**src/rtl/i2c_reg_write_master.sv**
```systemverilog
// I2C register-write master: START, {dev_addr,W}, reg_addr, wr_data, STOP on open-drain lines.
// Each bit slot is four phases of CLK_DIV clocks; SCL is released during phases 1 and 2.
module i2c_reg_write_master #(
  parameter int CLK_DIV = 4,
  parameter int DIV_W   = 16
) (
  input  logic       clk,
  input  logic       reset,
  input  logic       start,
  input  logic [6:0] dev_addr,
  input  logic [7:0] reg_addr,
  input  logic [7:0] wr_data,
  input  logic       sda_i,
  output logic       scl_oe,
  output logic       sda_oe,
  output logic       busy,
  output logic       done,
  output logic       ack_error
);

  typedef enum logic [3:0] {
    IDLE, START, ADDR, ACK_A, REG, ACK_R, DATA, ACK_D, STOP
  } state_t;

  localparam logic [DIV_W-1:0] QMAX = DIV_W'(CLK_DIV - 1);
  localparam logic [DIV_W-1:0] QONE = DIV_W'(1);

  state_t           state, state_nxt;
  logic [DIV_W-1:0] qcnt;
  logic [1:0]       phase;
  logic [2:0]       bit_cnt;
  logic [7:0]       addr_byte, reg_byte, data_byte, cur_byte;
  logic             q_end, slot_end, accept, in_byte, in_ack, ack_sample, cur_bit;

  assign q_end      = (qcnt == QMAX);
  assign slot_end   = q_end && (phase == 2'd3);
  assign accept     = (state == IDLE) && start;
  assign in_byte    = (state == ADDR) || (state == REG) || (state == DATA);
  assign in_ack     = (state == ACK_A) || (state == ACK_R) || (state == ACK_D);
  // ACK is read on the last cycle SCL has been high for a full quarter
  assign ack_sample = in_ack && (phase == 2'd1) && q_end;

  always_ff @(posedge clk) begin
    if (reset) begin
      state     <= IDLE;
      qcnt      <= '0;
      phase     <= '0;
      bit_cnt   <= '0;
      ack_error <= 1'b0;
    end else begin
      state <= state_nxt;
      if (state == IDLE) begin
        qcnt    <= '0;
        phase   <= '0;
        bit_cnt <= '0;
      end else if (q_end) begin
        qcnt  <= '0;
        phase <= phase + 2'd1;
        if (slot_end)
          bit_cnt <= (in_byte && bit_cnt != 3'd7) ? bit_cnt + 3'd1 : 3'd0;
      end else begin
        qcnt <= qcnt + QONE;
      end
      if (accept)
        ack_error <= 1'b0;
      else if (ack_sample && sda_i)
        ack_error <= 1'b1;
    end
  end

  // Transaction bytes are captured once so the inputs may change after accept
  always_ff @(posedge clk) begin
    if (accept && !reset) begin
      addr_byte <= {dev_addr, 1'b0};
      reg_byte  <= reg_addr;
      data_byte <= wr_data;
    end
  end

  always_comb begin
    cur_byte = addr_byte;
    case (state)
      REG:     cur_byte = reg_byte;
      DATA:    cur_byte = data_byte;
      default: cur_byte = addr_byte;
    endcase
    cur_bit = cur_byte[~bit_cnt];
  end

  always_comb begin
    state_nxt = state;
    scl_oe    = 1'b0;
    sda_oe    = 1'b0;
    done      = 1'b0;
    busy      = (state != IDLE);
    case (state)
      IDLE: begin
        if (start) state_nxt = START;
      end
      START: begin
        sda_oe = phase[1];
        scl_oe = (phase == 2'd3);
        if (slot_end) state_nxt = ADDR;
      end
      ADDR, REG, DATA: begin
        scl_oe = (phase == 2'd0) || (phase == 2'd3);
        sda_oe = ~cur_bit;
        if (slot_end && bit_cnt == 3'd7) begin
          case (state)
            ADDR:    state_nxt = ACK_A;
            REG:     state_nxt = ACK_R;
            default: state_nxt = ACK_D;
          endcase
        end
      end
      ACK_A: begin
        scl_oe = (phase == 2'd0) || (phase == 2'd3);
        if (slot_end) state_nxt = ack_error ? STOP : REG;
      end
      ACK_R: begin
        scl_oe = (phase == 2'd0) || (phase == 2'd3);
        if (slot_end) state_nxt = ack_error ? STOP : DATA;
      end
      ACK_D: begin
        scl_oe = (phase == 2'd0) || (phase == 2'd3);
        if (slot_end) state_nxt = STOP;
      end
      STOP: begin
        scl_oe = (phase == 2'd0);
        sda_oe = (phase == 2'd0) || (phase == 2'd1);
        if (slot_end) begin
          done      = 1'b1;
          state_nxt = IDLE;
        end
      end
      default: state_nxt = IDLE;
    endcase
  end

endmodule
```
**config.mk**
```make
export PLATFORM = asap7
export DESIGN_NAME = i2c_reg_write_master
export DESIGN_NICKNAME = d
export VERILOG_FILES = /design/src/rtl/i2c_reg_write_master.sv
export SDC_FILE = /design/constraint.sdc
export NUM_CORES = 1
export LEC_CHECK = 0
export ABC_AREA = 0
export ABC_CLOCK_PERIOD_IN_PS = 370
export BUFFER_PORTS_ARGS = -buffer_cell BUFx2_ASAP7_75t_R
export CORE_UTILIZATION = 40
export CORNER = BC
export CTS_CLUSTER_SIZE = 12
export DETAILED_ROUTE_END_ITERATION = 8
export HOLD_SLACK_MARGIN = 2.0
export PLACE_DENSITY = 0.67
export SYNTH_ARGS = -nofsm -noshare
export SYNTH_HDL_FRONTEND = slang
export SYNTH_SLANG_ARGS = --single-unit
```
**constraint.sdc**
```tcl
# times in ps, capacitances in fF
create_clock -name clk -period 370 [get_ports clk]
set_input_delay 74 -clock clk [delete_from_list [all_inputs] [get_ports clk]]
set_output_delay 74 -clock clk [all_outputs]
set_load 2 [all_outputs]
```
==> results of run 1 <==
## worst max-delay path: stages (launching register included)
cell	delay, ps
DFFHQNx1_ASAP7_75t_R	68
NAND2x2_ASAP7_75t_R	29
NOR2x1_ASAP7_75t_R	25
OA211x2_ASAP7_75t_R	37
AO221x1_ASAP7_75t_R	22
AO221x1_ASAP7_75t_R	22
AO32x1_ASAP7_75t_R	24
BUFx2_ASAP7_75t_R	16
## flip-flops by register name, summed over array words and instances, names as in the netlist
| signal | count |
|---|---|
| qcnt | 16 |
| phase | 2 |
| data_byte | 8 |
| ack_error | 1 |
| reg_byte | 8 |
| state | 4 |
| bit_cnt | 3 |
| addr_byte | 7 |
## power breakdown
part | leakage [uW] | switching (uW) | internal (uW)
clock | 0.000805 | 70.8 | 58.9
sequential | 0.00785 | 20.2 | 239
combinational | 0.0151 | 36.8 | 47.4
## stage by stage
step           instance area [um2]  hold WS [ps]  utilization  total power, uW
2_1_floorplan                 34.5          45.6            -              336
3_3_place_gp                  37.9          47.7        0.447              351
3_5_place_dp                  37.9          47.2        0.447              350
4_1_cts                       38.9          39.7        0.459              475
5_1_grt                       38.9          36.6        0.459              487
6_report                      38.9          39.7        0.459              473
## layout by cell type (no fill, tap or decap), types with 9 or more instances in the layout
master | netlist | layout
AND3x1_ASAP7_75t_R | 22 | 22
AND4x1_ASAP7_75t_R | 9 | 9
AO21x1_ASAP7_75t_R | 35 | 35
BUFx2_ASAP7_75t_R | 11 | 36
DFFHQNx1_ASAP7_75t_R | 49 | 49
INVx1_ASAP7_75t_R | 12 | 12
NAND2x1_ASAP7_75t_R | 19 | 19
NOR2x1_ASAP7_75t_R | 34 | 34
OA21x2_ASAP7_75t_R | 10 | 10
OR3x1_ASAP7_75t_R | 12 | 12
## cell type report
type | instances | area [um2] | share of cell area
clock buffer | 6 | 0.802 | 0.0206
clock inverter | 2 | 0.175 | 0.00450
inverter | 12 | 0.525 | 0.0135
multi-input combinational | 193 | 18.7 | 0.480
sequential | 49 | 14.3 | 0.368
tap | 68 | 1.98 | 0.0510
timing repair buffer | 33 | 2.43 | 0.0626
## per-layer routing
metal  track usage  up-vias  share of wire
M2           0.144     1249           0.46
M7               0        -              0
M4          0.0207       19          0.071
M6               0        0              0
M1               -      989              -
M3          0.0979      104           0.44
M5          0.0158        0          0.025
## how the worst max path moves through the flow
stage                        start  depth (start not counted)      to
after floorplan           state[0]                          7  sda_oe
after global placement    state[3]                          7  sda_oe
after detailed placement  state[3]                          7  sda_oe
after CTS                 state[3]                          7  sda_oe
after global routing      state[3]                          7  sda_oe
final                     state[3]                          7  sda_oe
## cells by family (layout without fill, tap and decap cells)
| group | Yosys count | in the layout | synth area share |
|---|---|---|---|
| fa+ha+maj | 1 | 1 | 0.00381 |
| buf+inv | 25 | 53 | 0.0436 |
| simple gates | 123 | 123 | 0.327 |
| xor+xnor | 4 | 4 | 0.0186 |
| compound gates | 65 | 65 | 0.192 |
| flops | 49 | 49 | 0.415 |
==> implementation parameters, run 1 <==
Parameter                              Value

Run status
  Status ... complete, no violations

Floorplan
  Site row count ... 34
  # IOs ... 32
  Die footprint ... approximately 130 um2
  Die Wd ... between 10 and 15 um
  Initial core utilization ... 0.406
  Height of the chip ... ~11 um
  Core outline area ... 84.8 um2

Worst setup path
  Data arrival, critical path ... between 200 and 300 ps
  Required time worst endpoint ... around 300 ps
  CP Launch Type ... register
  Reg2reg path depth ... 6
  Critical Setup Path Class ... reg -> out
  Critical Path End Type ... output port
  Peak fanout along the critical path ... 11
  Critical register-to-register path endpoint ... qcnt[15]
  Startpoint of the lowest-slack register-to-register path ... qcnt[0]
  Flop-to-flop setup slack ... roughly 120 ps

Power
  Power density over cell area ... 12200 mW/mm2
  Leakage Power ... 0.0238 uW
  Worst supply voltage drop on vdd ... 0.00289 V

Clock tree
  Clock tree buffer depth ... 2
  Level count of the clock H-tree ... 2
  Number of gates resized after CTS ... 0
  Root buffer cell ... BUFx2_ASAP7_75t_R
  Hold buffer count at cts ... 0
  Clock Pin Slew Worst Setup and Hold Paths ... about 37 ps
  Worst-skew pair later-pin latency ... 43 ps
  Number of buffers inserted during clock tree synthesis ... 5
  Sink count of the clock tree ... between 40 and 50
  Buffers inserted during post-CTS setup optimization ... 0
  TritonCTS clock tree ... done

STA
  Actual transition at the worst max-transition pin ... ~120 ps
  Endpoints failing hold ... 0
  Fin Setup TNS ... 0 ps
  Setup slack after layout ... approximately 9.6 ps
  Final setup violation count ... 0
  Worst rel slew slack ... 0.616
  Final worst path period need ... approximately 360 ps
  Max Clock Freq ... about 2800 MHz
  Slew Viols, Final ... 0
  Unrepaired setup endpoints after global routing ... no
  Clock Skew ... ~4.4 ps
  Final Cycle Share ... 0.974

Drt
  Number of DRC markers in iteration 0 ... 130
  Sum of routed wire segments on M2 ... around 260 um
  First-pass iteration count of the detailed router ... 3
  Total M4 wirelength after detailed routing ... 40 um
  Via count of the routed design ... 2361
  Remaining antenna violation count ... 0
  Sum of M3 wire segment lengths after detailed routing ... about 250 um
  Detail-routed net length per standard cell ... ~1.6 um
  Wire length reported by the detailed router ... around 570 um
  Via density ... ~6.5
  Remaining design rule violation count ... 0

Synth
  Synth area leader ... DFFHQNx1_ASAP7_75t_R
  Ys Warns ... 1
  Most common cell in the netlist ... DFFHQNx1_ASAP7_75t_R
  Net count of the mapped netlist ... approximately 290
  Synthesized cell area ... 34.5 um2
  Number of storage elements in the synthesis netlist ... 49
  Average footprint of a synthesized cell ... around 0.13 um2
  Ys async rst share ... 0
  Cells after synthesis ... about 270
  Main flop type after synthesis ... DFFHQNx1_ASAP7_75t_R
  Biggest area contributors in the synthesized netlist ... DFFHQNx1_ASAP7_75t_R, AO21x1_ASAP7_75t_R, NOR2x1_ASAP7_75t_R
  Count of cell types in the netlist ... 31
  Sequential cell area fraction in the yosys report ... 0.415
  Area fraction of the dominant cell type after synthesis ... 0.415
  Most instantiated cells after synthesis ... DFFHQNx1_ASAP7_75t_R, AO21x1_ASAP7_75t_R, NOR2x1_ASAP7_75t_R

Min path
  Hold Path Stages ... 2
  Worst min-delay path startpoint ... reg_addr[5]
  Worst min-delay path endpoint ... reg_byte[5]
  Class of the tightest hold or removal check ... in -> reg

Layout
  Antenna fix cells ... 0
  Number of filler instances in the final layout ... 434
  Number of nets in the layout ... between 300 and 400
  Final instance count without filler cells ... ~360
  Ratio of cells with drive above 1 in the final layout ... 0.295
  Area added between synthesis and finish ... 12.8%

Placed design
  Post-placement cell count ... 355
  DPL Wire Length ... between 400 and 500 um
  Pre-CTS setup slack ... around 61 ps
  Number of port buffers ... 31
  GP Congestion ... about 0.57

GRT
  Largest net degree at the start of global routing ... 46
  First-pass GRT wire length ... around 940 um
  Vias in the first global route ... about 2.2k
  Global route overflow ... 0
  Global-route total usage across every layer ... 0.0565

Job
  Number of maximum-capacitance constraint violations ... 0
Power figures use the tool's default switching activity.
==> run 2: changes to the inputs <==
--- a/config.mk
+++ b/config.mk
@@ -5,8 +5,6 @@
 export SDC_FILE = /design/constraint.sdc
 export NUM_CORES = 1
 export LEC_CHECK = 0
-export ABC_AREA = 0
-export ABC_CLOCK_PERIOD_IN_PS = 370
 export BUFFER_PORTS_ARGS = -buffer_cell BUFx2_ASAP7_75t_R
 export CORE_UTILIZATION = 40
 export CORNER = BC
@@ -14,6 +12,7 @@
 export DETAILED_ROUTE_END_ITERATION = 8
 export HOLD_SLACK_MARGIN = 2.0
 export PLACE_DENSITY = 0.67
+export REMOVE_ABC_BUFFERS = 1
 export SYNTH_ARGS = -nofsm -noshare
 export SYNTH_HDL_FRONTEND = slang
 export SYNTH_SLANG_ARGS = --single-unit
==> implementation parameters, run 2 (synthesized netlist as in run 1, its figures left out) <==
Parameter                              Value

Layout
  Flip-flop count of the largest register, all copies and words added ... 16 (unchanged)
  Regs by FF count ... qcnt (16), data_byte (8), reg_byte (8) (unchanged)
  Commonest non-fill, non-tap cells in the layout ... DFFHQNx1_ASAP7_75t_R, BUFx2_ASAP7_75t_R, AO21x1_ASAP7_75t_R (unchanged)
  Register cell area after layout ... 14.3 um2 (unchanged)
  Antenna fix cells ... 0 (unchanged)
  Leading cell type in the layout, fill and taps excluded ... DFFHQNx1_ASAP7_75t_R (unchanged)
  Area added between synthesis and finish ... 12.9% (was 12.8%)
  Number of nets in the layout ... 321 (unchanged)
  Area of combinational cells with multiple inputs ... 18.7 um2 (unchanged)
  Reg with most FFs ... qcnt (unchanged)
  Cell area after layout ... 38.9 um2 (about the same)
  Ratio of cells with drive above 1 in the final layout ... 0.295 (unchanged)
  Number of filler instances in the final layout ... 458 (was 434)

Power
  Switching power of the nets ... 127 uW (was 128 uW)
  Logic gate share of total power ... 0.184 (was 0.178)
  Internal Pwr Total ... 328 uW (was 345 uW)
  Leakage Power ... 0.0235 uW (was 0.0238 uW)
  Power density over cell area ... 11700 mW/mm2 (was 12200 mW/mm2)
  Worst supply voltage drop on vdd ... 0.00252 V (was 0.00289 V)
  Clock power share ... 0.247 (was 0.275)
  Switching power as a share of total power ... 0.279 (was 0.270)
  Relative contribution of sequential cells to total power ... 0.569 (was 0.547)

STA
  Worst rel slew slack ... 0.582 (was 0.616)
  Clock Skew ... 5.39 ps (was 4.44 ps)
  Fin Setup TNS ... 0 ps (unchanged)
  Slew Viols, Final ... 0 (unchanged)
  Endpoints failing hold ... 0 (unchanged)
  Max Clock Freq ... 2800 MHz (was 2770 MHz)
  Final Cycle Share ... 0.964 (was 0.974)
  Hold Slack ... 39.8 ps (was 39.7 ps)
  Final worst path period need ... 357 ps (was 360 ps)
  Unrepaired setup endpoints after global routing ... no (unchanged)
  Final setup violation count ... 0 (unchanged)
  Actual transition at the worst max-transition pin ... 134 ps (was 123 ps)

GRT
  Vias in the first global route ... 2225 (was 2203)
  M4 capacity usage during global routing ... 0.0178 (was 0.0207)
  M3 track demand over resource in global routing ... 0.103 (was 0.0979)
  First-pass GRT wire length ... 942 um (was 943 um)
  M2 usage in global routing ... 0.135 (was 0.144)
  Global route overflow ... 0 (unchanged)
  Global-route total usage across every layer ... 0.0558 (was 0.0565)
  Most used routing layer ... M2 (unchanged)
  Largest net degree at the start of global routing ... 46 (unchanged)

Placed design
  Post-detailed-placement cell area ... 37.9 um2 (unchanged)
  DPL Wire Length ... 415 um (was 423 um)
  Number of port buffers ... 31 (unchanged)
  GP Congestion ... 0.542 (was 0.567)

Floorplan
  Height of the chip ... 11.3 um (unchanged)
  Die Wd ... 11.3 um (unchanged)
  Site row count ... 34 (unchanged)
  # IOs ... 32 (unchanged)
  Core outline area ... 84.8 um2 (unchanged)
  Die footprint ... 127 um2 (unchanged)
  Initial core utilization ... 0.406 (unchanged)

Worst setup path
  Cell Chain, Critical Path ... NAND2x2 -> NOR2x1 -> OA211x2 -> AO221x1 -> AO221x1 -> AO32x1 -> BUFx2 (unchanged)
  Critical Path End Type ... output port (unchanged)
  CP Launch Type ... register (unchanged)
  Max stage delay on crit path ... 68 ps (about the same)
  Most repeated library cell on the critical path ... AO221x1_ASAP7_75t_R (unchanged)
  Required time worst endpoint ... 296 ps (about the same)
  Data arrival, critical path ... 283 ps (was 286 ps)
  Peak fanout along the critical path ... 11 (unchanged)
  Family of cells with the greatest summed delay on the critical path ... compound AO/OA/AOI/OAI gates (unchanged)
  Critical Setup Path Class ... reg -> out (unchanged)
  Buffers and inverters on the worst path ... 1 (unchanged)
  Cell with the largest stage delay on the worst path ... DFFHQNx1_ASAP7_75t_R (unchanged)

Drt
  Sum of routed wire segments on M2 ... 252 um (was 259 um)
  Number of DRC markers in iteration 0 ... 107 (was 130)
  Remaining design rule violation count ... 0 (unchanged)
  Total M4 wirelength after detailed routing ... 38 um (was 40 um)
  Remaining antenna violation count ... 0 (unchanged)
  Detail-routed net length per standard cell ... 1.55 um (was 1.56 um)
  Sum of M3 wire segment lengths after detailed routing ... 252 um (unchanged)
  Via count of the routed design ... 2323 (was 2361)
  Via density ... 6.40 (was 6.50)
  First-pass iteration count of the detailed router ... 2 (was 3)
  Wire length reported by the detailed router ... 561 um (was 567 um)

Clock tree
  Hold buffer count at cts ... 0 (unchanged)
  Sink count of the clock tree ... 49 (unchanged)
  Buffers inserted during post-CTS setup optimization ... 0 (unchanged)
  Clock Pin Slew Worst Setup and Hold Paths ... 37 ps (about the same)
  Number of buffers inserted during clock tree synthesis ... 5 (unchanged)
  Clock tree buffer depth ... 2 (unchanged)
  Level count of the clock H-tree ... 2 (unchanged)
  Worst-skew pair later-pin latency ... 43 ps (about the same)
  Root buffer cell ... BUFx2_ASAP7_75t_R (unchanged)
  TritonCTS clock tree ... done (unchanged)
  Number of gates resized after CTS ... 0 (unchanged)

Min path
  Class of the tightest hold or removal check ... in -> reg (unchanged)

Job
  Number of maximum-capacitance constraint violations ... 0 (unchanged)

Run status
  Status ... complete, no violations (unchanged)
run 2: worst paths after layout:
check	from	endpoint	slack [ps]	depth (start not counted)
max	state[3]	sda_oe	13	7
min	wr_data[7]	data_byte[7]	40	2
max reg2reg	qcnt[0]	qcnt[15]	128	6
min reg2reg	qcnt[4]	qcnt[4]	49	2
run 2: worst reg2reg max path, stage by stage (launching register included):
cell and delay [ps]:
DFFHQNx1_ASAP7_75t_R 57, OR5x2_ASAP7_75t_R 47, OR4x2_ASAP7_75t_R 40, OR4x1_ASAP7_75t_R 35, OR2x2_ASAP7_75t_R 22, XOR2x2_ASAP7_75t_R 25, AND2x4_ASAP7_75t_R 13
run 2: per-stage QoR:
step	worst slack, ps	total power (uW)	utilization	cells
2_1_floorplan	83.5	334	-	254
3_3_place_gp	66.2	350	0.447	355
3_5_place_dp	64.7	350	0.447	355
4_1_cts	14.4	457	0.459	363
5_1_grt	3.94	468	0.459	363
6_report	13.1	454	0.459	363
run 2: power by group through the flow:
stage          clock (uW)  combinational [uW]  sequential, uW
2_1_floorplan           0                69.8             264
6_report              112                83.6             258
3_5_place_dp            0                83.6             266
4_1_cts               114                83.9             259
5_1_grt               120                87.9             261
3_3_place_gp            0                83.1             267
run 2: layer usage:
| metal | vias to the layer above | part of all wire |
|---|---|---|
| M1 | 989 | - |
| M2 | 1234 | 0.45 |
| M3 | 80 | 0.45 |
| M5 | 0 | 0.032 |
| M7 | - | 0 |
| M6 | 0 | 0 |
| M4 | 20 | 0.068 |
run 2: cell type report:
| class | count | share of cell area |
|---|---|---|
| clock inverters | 2 | 0.0101 |
| flip-flops and latches | 49 | 0.367 |
| repair buffers | 33 | 0.0626 |
| multi-input cells | 193 | 0.480 |
| well taps | 68 | 0.0510 |
| clock buffers | 6 | 0.0154 |
| inverters | 12 | 0.0135 |
==> run 3: changes to the inputs <==
--- a/config.mk
+++ b/config.mk
@@ -8,10 +8,10 @@
 export BUFFER_PORTS_ARGS = -buffer_cell BUFx2_ASAP7_75t_R
 export CORE_UTILIZATION = 40
 export CORNER = BC
+export CTS_BUF_LIST = BUFx4_ASAP7_75t_R BUFx8_ASAP7_75t_R
 export CTS_CLUSTER_SIZE = 12
 export DETAILED_ROUTE_END_ITERATION = 8
 export HOLD_SLACK_MARGIN = 2.0
-export PLACE_DENSITY = 0.67
 export REMOVE_ABC_BUFFERS = 1
 export SYNTH_ARGS = -nofsm -noshare
 export SYNTH_HDL_FRONTEND = slang
==> implementation parameters, run 3 (synthesized netlist as in run 1, its figures left out) <==
Parameter                              Value

Clock tree
  Sink count of the clock tree ... 49 (unchanged)
  Root buffer cell ... BUFx4_ASAP7_75t_R (was BUFx2_ASAP7_75t_R)
  Level count of the clock H-tree ... 2 (unchanged)
  TritonCTS clock tree ... done (unchanged)
  Clock tree buffer depth ... 2 (unchanged)
  Number of buffers inserted during clock tree synthesis ... 5 (unchanged)
  Hold buffer count at cts ... 0 (unchanged)
  Worst-skew pair later-pin latency ... 43 ps (about the same)
  Clock Pin Slew Worst Setup and Hold Paths ... 26 ps (was 37 ps)
  Number of gates resized after CTS ... 0 (unchanged)
  Buffers inserted during post-CTS setup optimization ... 0 (unchanged)

Worst setup path
  Data arrival, critical path ... 283 ps (about the same)
  Family of cells with the greatest summed delay on the critical path ... compound AO/OA/AOI/OAI gates (unchanged)
  Most repeated library cell on the critical path ... AO221x1_ASAP7_75t_R (unchanged)
  Startpoint of the lowest-slack register-to-register path ... qcnt[0] (unchanged)
  Flop-to-flop setup slack ... 127 ps (was 128 ps)
  Critical register-to-register path endpoint ... qcnt[15] (unchanged)
  CP Launch Type ... register (unchanged)
  Critical Path End Type ... output port (unchanged)
  Max stage delay on crit path ... 65 ps (was 68 ps)
  Critical Setup Path Class ... reg -> out (unchanged)
  Required time worst endpoint ... 296 ps (about the same)
  Cell with the largest stage delay on the worst path ... DFFHQNx1_ASAP7_75t_R (unchanged)
  Buffers and inverters on the worst path ... 1 (unchanged)
  Cell Chain, Critical Path ... NAND2x2 -> NOR2x1 -> OA211x2 -> AO221x1 -> AO221x1 -> AO32x1 -> BUFx2 (unchanged)
  Peak fanout along the critical path ... 11 (unchanged)
  Reg2reg path depth ... 6 (unchanged)

Drt
  Sum of routed wire segments on M2 ... 267 um (was 252 um)
  Total M4 wirelength after detailed routing ... 40 um (was 38 um)
  First-pass iteration count of the detailed router ... 3 (was 2)
  Detail-routed net length per standard cell ... 1.61 um (was 1.55 um)
  Remaining design rule violation count ... 0 (unchanged)
  Via count of the routed design ... 2311 (was 2323)
  Number of DRC markers in iteration 0 ... 91 (was 107)
  Wire length reported by the detailed router ... 585 um (was 561 um)
  Sum of M3 wire segment lengths after detailed routing ... 257 um (was 252 um)
  Remaining antenna violation count ... 0 (unchanged)
  Via density ... 6.37 (was 6.40)

Placed design
  DPL Wire Length ... 431 um (was 415 um)
  GP Congestion ... 0.520 (was 0.542)
  Number of port buffers ... 31 (unchanged)
  Post-detailed-placement cell area ... 38.0 um2 (was 37.9 um2)
  Post-placement cell count ... 355 (unchanged)

STA
  Final worst path period need ... 357 ps (about the same)
  Fin Setup TNS ... 0 ps (unchanged)
  Final setup violation count ... 0 (unchanged)
  Max Clock Freq ... 2800 MHz (about the same)
  Final Cycle Share ... 0.965 (was 0.964)
  Clock Skew ... 2.47 ps (was 5.39 ps)
  Slew Viols, Final ... 0 (unchanged)
  Worst rel slew slack ... 0.711 (was 0.582)
  Unrepaired setup endpoints after global routing ... no (unchanged)
  Actual transition at the worst max-transition pin ... 92.5 ps (was 134 ps)
  Endpoints failing hold ... 0 (unchanged)

Min path
  Worst min-delay path startpoint ... dev_addr[3] (was wr_data[7])
  Worst min-delay path endpoint ... addr_byte[4] (was data_byte[7])
  Class of the tightest hold or removal check ... in -> reg (unchanged)
  Hold Path Stages ... 2 (unchanged)

Layout
  Cell area after layout ... 38.8 um2 (was 38.9 um2)
  Area added between synthesis and finish ... 12.6% (was 12.9%)
  Leading cell type in the layout, fill and taps excluded ... DFFHQNx1_ASAP7_75t_R (unchanged)
  Register cell area after layout ... 14.3 um2 (unchanged)
  Antenna fix cells ... 0 (unchanged)
  Area of combinational cells with multiple inputs ... 18.7 um2 (unchanged)
  Flip-flop count of the largest register, all copies and words added ... 16 (unchanged)
  Number of filler instances in the final layout ... 436 (was 458)
  Reg with most FFs ... qcnt (unchanged)
  Regs by FF count ... qcnt (16), data_byte (8), reg_byte (8) (unchanged)
  Number of nets in the layout ... 321 (unchanged)
  Commonest non-fill, non-tap cells in the layout ... DFFHQNx1_ASAP7_75t_R, AO21x1_ASAP7_75t_R, NOR2x1_ASAP7_75t_R (was DFFHQNx1_ASAP7_75t_R, BUFx2_ASAP7_75t_R, AO21x1_ASAP7_75t_R)
  Ratio of cells with drive above 1 in the final layout ... 0.295 (unchanged)
  Final instance count without filler cells ... 363 (unchanged)

Floorplan
  Die Wd ... 11.3 um (unchanged)
  Site row count ... 34 (unchanged)
  Initial core utilization ... 0.406 (unchanged)
  Die footprint ... 127 um2 (unchanged)
  # IOs ... 32 (unchanged)
  Height of the chip ... 11.3 um (unchanged)
  Core outline area ... 84.8 um2 (unchanged)

Power
  Worst supply voltage drop on vdd ... 0.00237 V (was 0.00252 V)
  Power density over cell area ... 11800 mW/mm2 (was 11700 mW/mm2)
  Leakage Power ... 0.0237 uW (was 0.0235 uW)
  Total power of the final layout ... 459 uW (was 454 uW)

GRT
  Vias in the first global route ... 2184 (was 2225)
  Global-route total usage across every layer ... 0.0594 (was 0.0558)
  Global route overflow ... 0 (unchanged)
  First-pass GRT wire length ... 983 um (was 942 um)
  Largest net degree at the start of global routing ... 46 (unchanged)

Job
  Number of maximum-capacitance constraint violations ... 0 (unchanged)

Run status
  Status ... complete, no violations (unchanged)
-- run 3: area by class of cell --
| cell class | instances | area share |
|---|---|---|
| Sequential cell | 49 | 0.368 |
| Inverter | 12 | 0.0135 |
| Clock buffer | 6 | 0.0177 |
| Timing Repair Buffer | 33 | 0.0643 |
| Multi-Input combinational cell | 193 | 0.481 |
| Clock inverter | 2 | 0.00413 |
| Tap cell | 68 | 0.0511 |
-- run 3: worst max path at each step --
stage | start | cells after the start | endpoint
final | state[3] | 7 | sda_oe
after global routing | state[3] | 7 | sda_oe
after CTS | state[3] | 7 | sda_oe
after detailed placement | state[3] | 7 | sda_oe
after global placement | state[3] | 7 | sda_oe
after floorplan | state[1] | 6 | sda_oe
-- run 3: worst register-to-register path: stages (launching register included) --
cell and delay (ps):
DFFHQNx1_ASAP7_75t_R 55, OR5x2_ASAP7_75t_R 47, OR4x2_ASAP7_75t_R 40, OR4x1_ASAP7_75t_R 35, OR2x2_ASAP7_75t_R 21, XOR2x2_ASAP7_75t_R 25, AND2x4_ASAP7_75t_R 13
-- run 3: report_power, final --
group | internal, uW | switching (uW) | total [uW]
Clock | 48.0 | 68.5 | 116
Sequential | 238 | 20.2 | 258
Combinational | 47.5 | 36.3 | 83.7
Total | 334 | 125 | 459
-- run 3: stage by stage --
step	worst slack [ps]	hold WS, ps	util
final	13.1	38.6	0.458
after global placement	65.0	47.7	0.448
after detailed placement	63.2	47.6	0.448
after floorplan	83.5	45.6	-
after global routing	5.61	37.7	0.458
after CTS	13.7	40.1	0.458
-- run 3: per-layer routing --
metal	vias up	GRT usage	part of all wire
M1	989	-	-
M2	1210	0.152	0.46
M3	92	0.101	0.44
M4	20	0.0226	0.068
M5	0	0.0171	0.032
M6	0	0	0
M7	-	0	0
